File: src/rtl/seq_detect_sched_if.sv
// Bundles the requester-side bit streams and the match report of the
// shared pattern detector. The master drives the streams; the slave is the detector.
interface seq_detect_sched_if #(
  parameter int NUM_CH = 4,
  parameter int CNT_W  = 8
);
  localparam int CH_W = (NUM_CH > 1) ? $clog2(NUM_CH) : 1;

  logic              en;
  logic [NUM_CH-1:0] in_valid;
  logic [NUM_CH-1:0] in_bit;
  logic [NUM_CH-1:0] in_ready;
  logic [NUM_CH-1:0] clr_ch;
  logic              match_vld;
  logic [CH_W-1:0]   match_ch;
  logic [CNT_W-1:0]  match_cnt;

  modport master (
    output en, in_valid, in_bit, clr_ch,
    input  in_ready, match_vld, match_ch, match_cnt
  );

  modport slave (
    input  en, in_valid, in_bit, clr_ch,
    output in_ready, match_vld, match_ch, match_cnt
  );
endinterface

File: src/rtl/seq_detect_sched.sv
// Shared overlapping serial pattern detector, time-multiplexed over NUM_CH
// bit streams by a round-robin arbiter. Each channel keeps its own detector
// context (matched prefix length) and a saturating match counter.
module seq_detect_sched #(
  parameter int                 NUM_CH  = 4,
  parameter int                 PAT_LEN = 4,
  parameter logic [PAT_LEN-1:0] PATTERN = 4'b1011,
  parameter int                 CNT_W   = 8
) (
  input logic               clk,
  input logic               reset,
  seq_detect_sched_if.slave bus
);
  localparam int CH_W  = (NUM_CH > 1) ? $clog2(NUM_CH) : 1;
  localparam int CTX_W = $clog2(PAT_LEN);
  localparam int TBL_W = 2 * PAT_LEN * CTX_W;
  localparam logic [CNT_W-1:0] CNT_MAX = '1;

  // Next-context table, entry (s*2 + b): longest suffix of the first s
  // pattern bits followed by b that is a proper prefix of the pattern.
  // On a full match this yields the longest proper border, so overlapping
  // occurrences are found without a separate case.
  function automatic logic [TBL_W-1:0] build_nxt();
    logic [TBL_W-1:0]   tbl;
    logic [PAT_LEN-1:0] str;
    logic               ok;
    int                 best;
    tbl = '0;
    for (int s = 0; s < PAT_LEN; s++) begin
      for (int b = 0; b < 2; b++) begin
        str = '0;
        for (int j = 0; j < PAT_LEN; j++)
          if (j < s) str[j] = PATTERN[PAT_LEN-1-j];
        str[s] = b[0];
        best = 0;
        for (int k = 1; k < PAT_LEN; k++) begin
          if (k <= s + 1) begin
            ok = 1'b1;
            for (int j = 0; j < PAT_LEN; j++)
              if (j < k && str[s+1-k+j] != PATTERN[PAT_LEN-1-j]) ok = 1'b0;
            if (ok) best = k;
          end
        end
        tbl[(s*2+b)*CTX_W +: CTX_W] = best[CTX_W-1:0];
      end
    end
    return tbl;
  endfunction

  localparam logic [TBL_W-1:0] NXT_TBL = build_nxt();

  function automatic logic [CH_W-1:0] wrap_add(input logic [CH_W-1:0] a, input int b);
    int s;
    s = int'(a) + b;
    if (s >= NUM_CH) s = s - NUM_CH;
    return CH_W'(s);
  endfunction

  logic [CH_W-1:0]   ptr;
  logic [CH_W-1:0]   ptr_nxt;
  logic [CH_W-1:0]   scan_idx;
  logic [CH_W-1:0]   gnt_idx;
  logic [NUM_CH-1:0] elig;
  logic [NUM_CH-1:0] grant;
  logic [NUM_CH-1:0] clr_eff;
  logic              gnt_any;

  logic [CTX_W-1:0]  ctx [NUM_CH];
  logic [CNT_W-1:0]  cnt [NUM_CH];

  logic              bit_sel;
  logic [CTX_W-1:0]  ctx_sel;
  logic [CTX_W-1:0]  ctx_nxt;
  logic [CNT_W-1:0]  cnt_sel;
  logic [CNT_W-1:0]  cnt_nxt;
  logic              hit;

  logic              match_vld_q;
  logic [CH_W-1:0]   match_ch_q;
  logic [CNT_W-1:0]  match_cnt_q;

  // A channel being cleared is never granted in the same cycle, and en=0
  // freezes everything, clears included.
  assign elig    = bus.in_valid & ~bus.clr_ch & {NUM_CH{bus.en}};
  assign clr_eff = bus.clr_ch & {NUM_CH{bus.en}};

  // Round-robin search: first eligible channel starting at ptr.
  always_comb begin
    grant    = '0;
    gnt_idx  = '0;
    gnt_any  = 1'b0;
    scan_idx = '0;
    for (int i = 0; i < NUM_CH; i++) begin
      scan_idx = wrap_add(ptr, i);
      if (!gnt_any && elig[scan_idx]) begin
        gnt_any         = 1'b1;
        gnt_idx         = scan_idx;
        grant[scan_idx] = 1'b1;
      end
    end
    ptr_nxt = wrap_add(gnt_idx, 1);
  end

  // Shared detector datapath operating on the granted channel's context.
  always_comb begin
    bit_sel = bus.in_bit[gnt_idx];
    ctx_sel = ctx[gnt_idx];
    cnt_sel = cnt[gnt_idx];
    hit     = gnt_any && (int'(ctx_sel) == PAT_LEN - 1) && (bit_sel == PATTERN[0]);
    ctx_nxt = NXT_TBL[(int'(ctx_sel) * 2 + int'(bit_sel)) * CTX_W +: CTX_W];
    cnt_nxt = (cnt_sel == CNT_MAX) ? cnt_sel : cnt_sel + 1'b1;
  end

  // Pointer advances past the granted channel; holds when nothing is granted.
  always_ff @(posedge clk or posedge reset) begin
    if (reset) begin
      ptr <= '0;
    end else if (gnt_any) begin
      ptr <= ptr_nxt;
    end
  end

  // Per-channel context and counter save/restore.
  always_ff @(posedge clk or posedge reset) begin
    if (reset) begin
      for (int i = 0; i < NUM_CH; i++) begin
        ctx[i] <= '0;
        cnt[i] <= '0;
      end
    end else begin
      for (int i = 0; i < NUM_CH; i++) begin
        if (clr_eff[i]) begin
          ctx[i] <= '0;
          cnt[i] <= '0;
        end else if (grant[i]) begin
          ctx[i] <= ctx_nxt;
          if (hit) cnt[i] <= cnt_nxt;
        end
      end
    end
  end

  // Registered match report; channel and count hold between matches.
  always_ff @(posedge clk or posedge reset) begin
    if (reset) begin
      match_vld_q <= 1'b0;
      match_ch_q  <= '0;
      match_cnt_q <= '0;
    end else begin
      match_vld_q <= hit;
      if (hit) begin
        match_ch_q  <= gnt_idx;
        match_cnt_q <= cnt_nxt;
      end
    end
  end

  assign bus.in_ready  = grant;
  assign bus.match_vld = match_vld_q;
  assign bus.match_ch  = match_ch_q;
  assign bus.match_cnt = match_cnt_q;
endmodule

File: src/flat_wrapper.sv
// flat-port wrapper written by rule: the top's interface ports become plain ports
module seq_detect_sched_flat 
#(
  parameter int                 NUM_CH  = 4,
  parameter int                 PAT_LEN = 4,
  parameter logic [PAT_LEN-1:0] PATTERN = 4'b1011,
  parameter int                 CNT_W   = 8
)
  (clk, reset, bus_en, bus_in_valid, bus_in_bit, bus_clr_ch, bus_in_ready, bus_match_vld, bus_match_ch, bus_match_cnt);
  seq_detect_sched_if #(.NUM_CH(NUM_CH), .CNT_W(CNT_W)) bus_i ();
  input logic clk;
  input logic reset;
  input wire logic [$bits(bus_i.en)-1:0] bus_en;
  input wire logic [$bits(bus_i.in_valid)-1:0] bus_in_valid;
  input wire logic [$bits(bus_i.in_bit)-1:0] bus_in_bit;
  input wire logic [$bits(bus_i.clr_ch)-1:0] bus_clr_ch;
  output wire logic [$bits(bus_i.in_ready)-1:0] bus_in_ready;
  output wire logic [$bits(bus_i.match_vld)-1:0] bus_match_vld;
  output wire logic [$bits(bus_i.match_ch)-1:0] bus_match_ch;
  output wire logic [$bits(bus_i.match_cnt)-1:0] bus_match_cnt;
  assign bus_i.en = bus_en;
  assign bus_i.in_valid = bus_in_valid;
  assign bus_i.in_bit = bus_in_bit;
  assign bus_i.clr_ch = bus_clr_ch;
  assign bus_in_ready = bus_i.in_ready;
  assign bus_match_vld = bus_i.match_vld;
  assign bus_match_ch = bus_i.match_ch;
  assign bus_match_cnt = bus_i.match_cnt;
  seq_detect_sched #(.NUM_CH(NUM_CH), .PAT_LEN(PAT_LEN), .PATTERN(PATTERN), .CNT_W(CNT_W)) u_core (.clk(clk), .reset(reset), .bus(bus_i));
endmodule
File: config.mk
export PLATFORM = asap7
export DESIGN_NAME = seq_detect_sched_flat
export DESIGN_NICKNAME = d
export VERILOG_FILES = /design/src/rtl/seq_detect_sched_if.sv /design/src/rtl/seq_detect_sched.sv /design/src/flat_wrapper.sv
export SDC_FILE = /design/constraint.sdc
export NUM_CORES = 1
export LEC_CHECK = 0
export BUFFER_PORTS_ARGS = -buffer_cell BUFx2_ASAP7_75t_R
export CELL_PAD_IN_SITES_DETAIL_PLACEMENT = 1
export CELL_PAD_IN_SITES_GLOBAL_PLACEMENT = 2
export CORE_MARGIN = 1.5
export CORE_UTILIZATION = 45
export CORNER = TC
export DETAILED_ROUTE_END_ITERATION = 7
export GPL_TIMING_DRIVEN = 0
export PLACE_DENSITY_LB_ADDON = 0.2
export SLEW_MARGIN = 20
export SYNTH_ARGS = -nofsm -noshare
export SYNTH_HDL_FRONTEND = slang
export SYNTH_SLANG_ARGS = --single-unit
File: constraint.sdc
# times in ps, capacitances in fF
create_clock -name clk -period 1310 [get_ports clk]
set_clock_uncertainty 5 [all_clocks]
set_input_delay 65.5 -clock clk [delete_from_list [all_inputs] [get_ports clk]]
set_output_delay 65.5 -clock clk [all_outputs]
set_load 1 [all_outputs]
==> impl_metrics.tcl, run 1 <==
set metrics [dict create \
    clkPwrFrac_pct 12.2 \
    drc 0 \
    ant_nets 0 \
    drive_gt1_share_pct 33.64 \
    place_congestion 0.5301 \
    netlist_area_sq_um 50.78 \
    drt-m2-wl_um 413 \
    power_leakage_uw 0.04378 \
    whs_ps 13.95 \
    core_area_sq_um 108.6 \
    dr.pass1.iters 4 \
    viasPerCell 7.211 \
    cp-startpoint "u_core.ptr[0]" \
    yosys.area.top_type "DFFASRHQNx1" \
    cts_tree "done" \
    yosys-top-cells-area "DFFASRHQNx1 (40%), OA21x2 (7.4%), OAI21x1 (5.3%)" \
    clock_path_buffers 2 \
    worstPathArrival_ps 557 \
    m3_length_um 639 \
    r2r_end "u_core.cnt[26]" \
    synth_top_flop_cell "DFFASRHQNx1" \
    tightestPinTransition_ps 110.1 \
    cap_violations 0 \
    grt_util_all_layers_pct 7.927 \
    insertedDiodeCount 0 \
    grt_pass1_wl_um 1854 \
    avgSynthCellArea_sq_um 0.1468 \
    path_clk_slew_ps 47 \
    synth_compound_area_share_pct 28.25 \
    num_rows 38 \
    dp_hpwl_um 906.3 \
    overflow 0 \
    fin_setup_tns_ps 0 \
    p_sw_uw 79.34 \
    clk_latency_ps 60 \
    final_max_slew_viol_count 0 \
    synth_cell_types 46 \
    synth_top_area_share_pct 39.56 \
    clockRootBuffer "BUFx2" \
    portBuffers 29 \
    nNetsFinal 452 \
    vias 3699 \
    synthAdderAreaFrac_pct 0 \
    r2r_start "u_core.ptr[0]" \
    r2r_cells 12 \
    finalSetupViolations 0 \
    cts_setup_buffers 0 \
    die_h_um 13.62 \
    grt_max_degree 24 \
    period_needed_ps 522.7 \
    r2r_slack_ps 787 \
    areaGrowthSynthToFinish_pct 15.56 \
    wirelength_um 1160 \
    synth_comb_area_leader "compound AO/OA/AOI/OAI gates" \
    max-slew-margin-rel_pct 65.59 \
    pre_cts_slack_ps 788.9 \
    synth-simple-area-share_pct 23.31 \
    seqPwrFrac_pct 26.6 \
    p_int_uw 100.1 \
    io_pins 30 \
    start_kind "register" \
    rsz0062_at_grt "false" \
    wl_m4_um 80 \
    period_share_pct 39.90 \
    outcome "finished clean" \
    cts_hold_buf 1 \
    cts-htree-levels 2 \
    min_path_type "in -> reg" \
    yosysSeqAreaShare_pct 39.56 \
    grt_pass1_vias 3501 \
    die_w_um 13.62 \
    dieArea_sq_um 185.6 \
    setup_slack_ps 787.3 \
    clock_sinks 53 \
    crit_end "u_core.cnt[26]" \
    crit_fanout 10 \
    synth-seq-cells 53 \
    synth_cells 346 \
    combPwrFrac_pct 61.2 \
    synthArstFlopShare_pct 100.0 \
    required_ps 1344 \
    utilization_pct 54.04 \
    yosys.area_share.xor_xnor_pct 1.579 \
    fmax_mhz 1913 \
    yosys_warnings 1 \
    drt_iter0_markers 98 \
    power_density_mw_per_mm2 3058 \
    cts_buffers 5 \
    ir_drop_uv 1199 \
    start_util_pct 46.76 \
    swShare_pct 44.21 \
    wl_per_cell_um 2.261 \
    endpoint_kind "register" \
    finalHoldViolations 0 \
    path_class "reg -> reg" \
    cts_resized 0 \
]
-- kinds of logic (layout without fill, tap and decap cells) --
| family | count (synthesis) | after routing |
|---|---|---|
| AND/OR/NAND/NOR | 113 | 113 |
| other | 1 | 53 |
| flip-flops | 53 | 53 |
| buffers and inverters | 49 | 88 |
| AO/OA/AOI/OAI | 125 | 125 |
| XOR/XNOR | 5 | 5 |
-- cell type report --
| type | instances | area [sq um] |
|---|---|---|
| plain buffers | 18 | 2.143 |
| fillers | 748 | 49.91 |
| clock inverters | 1 | 0.08748 |
| flip-flops and latches | 53 | 20.09 |
| inverters | 31 | 1.531 |
| multi-input cells | 243 | 26.99 |
| repair buffers | 32 | 2.770 |
| well taps | 76 | 2.216 |
| clock buffers | 6 | 0.5395 |
| tie cells | 53 | 2.318 |
-- stage by stage --
step | instances | cell area (sq um) | power [uW]
2_1_floorplan | 398 | 53.06 | 139.8
3_3_place_gp | 503 | 57.39 | 157.0
3_5_place_dp | 505 | 57.98 | 159.0
4_1_cts | 513 | 58.68 | 180.2
5_1_grt | 513 | 58.68 | 186.6
6_report | 513 | 58.68 | 179.4
-- cells in the final DEF, fill, tap and decap left out, drive strengths merged, types with 4 or more instances in the layout --
cell       count
DFFASRHQN     53
AOI21          9
INV           32
NAND2         16
AO32           4
OR5           13
OAI22         16
NOR2           8
BUF           56
OAI21         23
NOR3           4
TIEHI         53
AO21          24
XNOR2          4
OR3           25
AND2          19
OA21          37
AND3          19
-- per-layer routing --
metal  GRT usage, %  share of wire (%)  vias to the layer above
M7                0                  0                        -
M6                0                  0                        0
M5            1.646                2.3                        0
M4            1.646                6.9                       22
M3            18.06                 55                      170
M2            16.75                 36                     2131
M1                -                  -                     1376
-- flip-flops by register name, summed over array words and instances (netlist names) --
| name | flops |
|---|---|
| u_core.bus.match_ch | 2 |
| u_core.bus.match_cnt | 8 |
| u_core.bus.match_vld | 1 |
| u_core.cnt | 32 |
| u_core.ctx | 8 |
| u_core.ptr | 2 |
-- power groups by stage --
stage	clock network [uW]	logic, uW	registers [uW]
after global placement	0	108	49.1
after detailed placement	0	110	49.2
final	22.0	110	47.7
after global routing	23.4	115	48.2
after floorplan	0	91.3	48.5
after CTS	22.1	110	47.8
-- Yosys cell counts (5+ instances only) --
| cell | count |
|---|---|
| BUFx3 | 5 |
| AND2x4 | 6 |
| OR5x1 | 9 |
| OR3x1 | 25 |
| DFFASRHQNx1 | 53 |
| AND3x1 | 18 |
| OA21x2 | 37 |
| OAI22x1 | 16 |
| NOR2x1 | 7 |
| AND2x2 | 13 |
| INVx1 | 29 |
| BUFx2 | 5 |
| OAI21x1 | 23 |
| AO21x1 | 23 |
| AOI21x1 | 9 |
| NAND2x1 | 12 |
-- how the worst min path moves through the flow --
stage / cells past startpoint / end / start
3_5_place_dp: 1 / u_core.cnt[8] / u_core.cnt[8]
4_1_cts: 2 / u_core.ctx[2] / bus_in_bit[2]
2_1_floorplan: 1 / u_core.cnt[7] / u_core.cnt[7]
5_1_grt: 2 / u_core.ctx[2] / bus_in_bit[2]
6_report: 2 / u_core.ctx[2] / bus_in_bit[2]
3_3_place_gp: 1 / u_core.cnt[7] / u_core.cnt[7]
-- worst max-delay path, stage by stage, from the launching register on --
cell and delay [ps]:
DFFASRHQNx1 78, BUFx12f 29, AO32x1 34, AO221x1 46
BUFx6f 29, BUFx2 33, OA21x2 31, AO21x1 22
OA21x2 30, OR4x2 59, OR3x1 49, AND2x4 36
OAI21x1 15
(Power assumes the default switching activity.)
==> run 2, diff against run 1 <==
--- a/config.mk
+++ b/config.mk
@@ -9,7 +9,7 @@
 export CELL_PAD_IN_SITES_DETAIL_PLACEMENT = 1
 export CELL_PAD_IN_SITES_GLOBAL_PLACEMENT = 2
 export CORE_MARGIN = 1.5
-export CORE_UTILIZATION = 45
+export CORE_UTILIZATION = 42
 export CORNER = TC
 export DETAILED_ROUTE_END_ITERATION = 7
 export GPL_TIMING_DRIVEN = 0
==> constraint.sdc (replaced) <==
# times in ps, capacitances in fF
create_clock -name clk -period 535 [get_ports clk]
set_clock_uncertainty 5 [all_clocks]
set_input_delay 26.75 -clock clk [delete_from_list [all_inputs] [get_ports clk]]
set_output_delay 26.75 -clock clk [all_outputs]
set_load 1 [all_outputs]
==> impl_metrics.tcl, run 2 (synthesized netlist as in run 1, its figures left out) <==
set metrics [dict create \
    outcome "finished clean" \
    fin_setup_tns_ps 0 \
    cts_tree "done" \
    core_area_sq_um 118.4 \
    cp_cell_sequence "BUFx12f -> AO32x1 -> AO221x1 -> BUFx6f -> BUFx2 -> OA21x2 -> AO21x1 -> OA21x2 -> OR4x2 -> OR3x1 -> AND2x4 -> OAI22x1" \
    regMostFlops "u_core.cnt" \
    portBuffers 29 \
    r2r_slack_ps 22 \
    dr.pass1.iters 3 \
    vias 3736 \
    clk_latency_ps 60 \
    grt_util_all_layers_pct 7.454 \
    cts_setup_buffers 0 \
    start_util_pct 42.89 \
    path_class "reg -> reg" \
    ant_nets 0 \
    num_rows 40 \
    period_needed_ps 512.8 \
    cp_slowest_cell "DFFASRHQNx1" \
    wirelength_um 1175 \
    wl_per_cell_um 2.242 \
    place_congestion 0.5254 \
    r2r_cells 12 \
    period_share_pct 95.86 \
    r2r_end "u_core.cnt[10]" \
    cts_resized 0 \
    drt_iter0_markers 72 \
    cap_violations 0 \
    grt_pass1_wl_um 1867 \
    overflow 0 \
    path_clk_slew_ps 29 \
    die_w_um 14.00 \
    critical-path-max-stage-delay_ps 72 \
    finalSetupViolations 0 \
    largest_reg_flops 32 \
    utilization_pct 50.16 \
    viasPerCell 7.130 \
    tightestPinTransition_ps 109.4 \
    grt-busiest-layer "M3" \
    grt_use_m4_pct 1.994 \
    endpoint_kind "register" \
    ir_drop_uv 3815 \
    m3_usage_pct 16.62 \
    clockRootBuffer "BUFx4" \
    required_ps 571 \
    power_leakage_uw 0.04443 \
    most-common-layout-cells "DFFASRHQNx1 (53), TIEHIx1 (53), BUFx2 (43), OA21x2 (37), INVx1 (28)" \
    crit_top_cell "OA21x2" \
    min_path_type "in -> async" \
    die_h_um 14.00 \
    insertedDiodeCount 0 \
    final_max_slew_viol_count 0 \
    grt_pass1_vias 3558 \
    cts_hold_buf 8 \
    rsz0062_at_grt "false" \
    cts_buffers 5 \
    r2r_start "u_core.ptr[0]" \
    dp_hpwl_um 908.7 \
    fmax_mhz 1950 \
    nFillCells 827 \
    start_kind "register" \
    drive_gt1_share_pct 34.68 \
    clock_sinks 53 \
    cts-htree-levels 2 \
    setup_slack_ps 22.16 \
    pre_cts_slack_ps 25.83 \
    crit_fanout 10 \
    worstPathArrival_ps 549 \
    drc 0 \
    finalHoldViolations 0 \
    clock_path_buffers 2 \
    areaGrowthSynthToFinish_pct 16.94 \
    power_density_mw_per_mm2 7551 \
    nNetsFinal 459 \
    grt_max_degree 21 \
    max-slew-margin-rel_pct 65.80 \
    gr-usage-m2_pct 15.74 \
    dieArea_sq_um 195.9 \
    io_pins 30 \
]
==> run 2: layout make-up <==
cell class / count / area [sq um] / share of cell area [%]
repair buffers: 39 / 3.222 / 5.426
plain buffers: 18 / 2.143 / 3.609
flip-flops and latches: 53 / 20.09 / 33.83
multi-input cells: 243 / 26.99 / 45.45
well taps: 80 / 2.333 / 3.928
tie cells: 53 / 2.318 / 3.904
clock buffers: 7 / 0.7582 / 1.277
inverters: 31 / 1.531 / 2.578
==> run 2: worst max path at each step <==
stage	to	slack [ps]	startpoint	cells after the start
3_3_place_gp	u_core.cnt[26]	25	u_core.ptr[0]	12
2_1_floorplan	u_core.cnt[10]	59	u_core.ptr[0]	12
5_1_grt	u_core.cnt[18]	10	u_core.ptr[0]	12
4_1_cts	u_core.cnt[10]	24	u_core.ptr[0]	12
6_report	u_core.cnt[10]	22	u_core.ptr[0]	12
3_5_place_dp	u_core.cnt[26]	26	u_core.ptr[0]	12
==> run 2: worst max-delay path, delay by kind of cell (launching register included) <==
family                 cells  cell delay [ps]
buffers and inverters      3               90
and+or+nand+nor            3              142
DFF                        1               72
AOI/OAI and AO/OA          6              177
==> run 2: report_power, final <==
part	internal [uW]	leakage [uW]	total [uW]	switching, uW
clock network	25.2	0.000904	62.5	37.3
logic	122	0.0356	269	146
registers	107	0.00790	117	9.85
total	255	0.0444	448	194
==> run 2: per-layer routing <==
metal,vias up,wire [um]
M7,-,0
M6,0,0
M5,0,26
M4,22,76
M3,150,628
M2,2174,443
M1,1390,-
==> run 2: per-stage QoR <==
| stage | area (sq um) | hold slack [ps] | std cells | power, uW |
|---|---|---|---|---|
| finish | 59.38 | 6.338 | 524 | 448.4 |
| global placement | 57.50 | 48.34 | 507 | 385.1 |
| detailed placement | 58.04 | 42.01 | 509 | 387.9 |
| global route | 59.38 | 6.248 | 524 | 467.3 |
| floorplan | 53.06 | 29.65 | 398 | 342.3 |
| CTS | 59.38 | 6.197 | 524 | 451.1 |
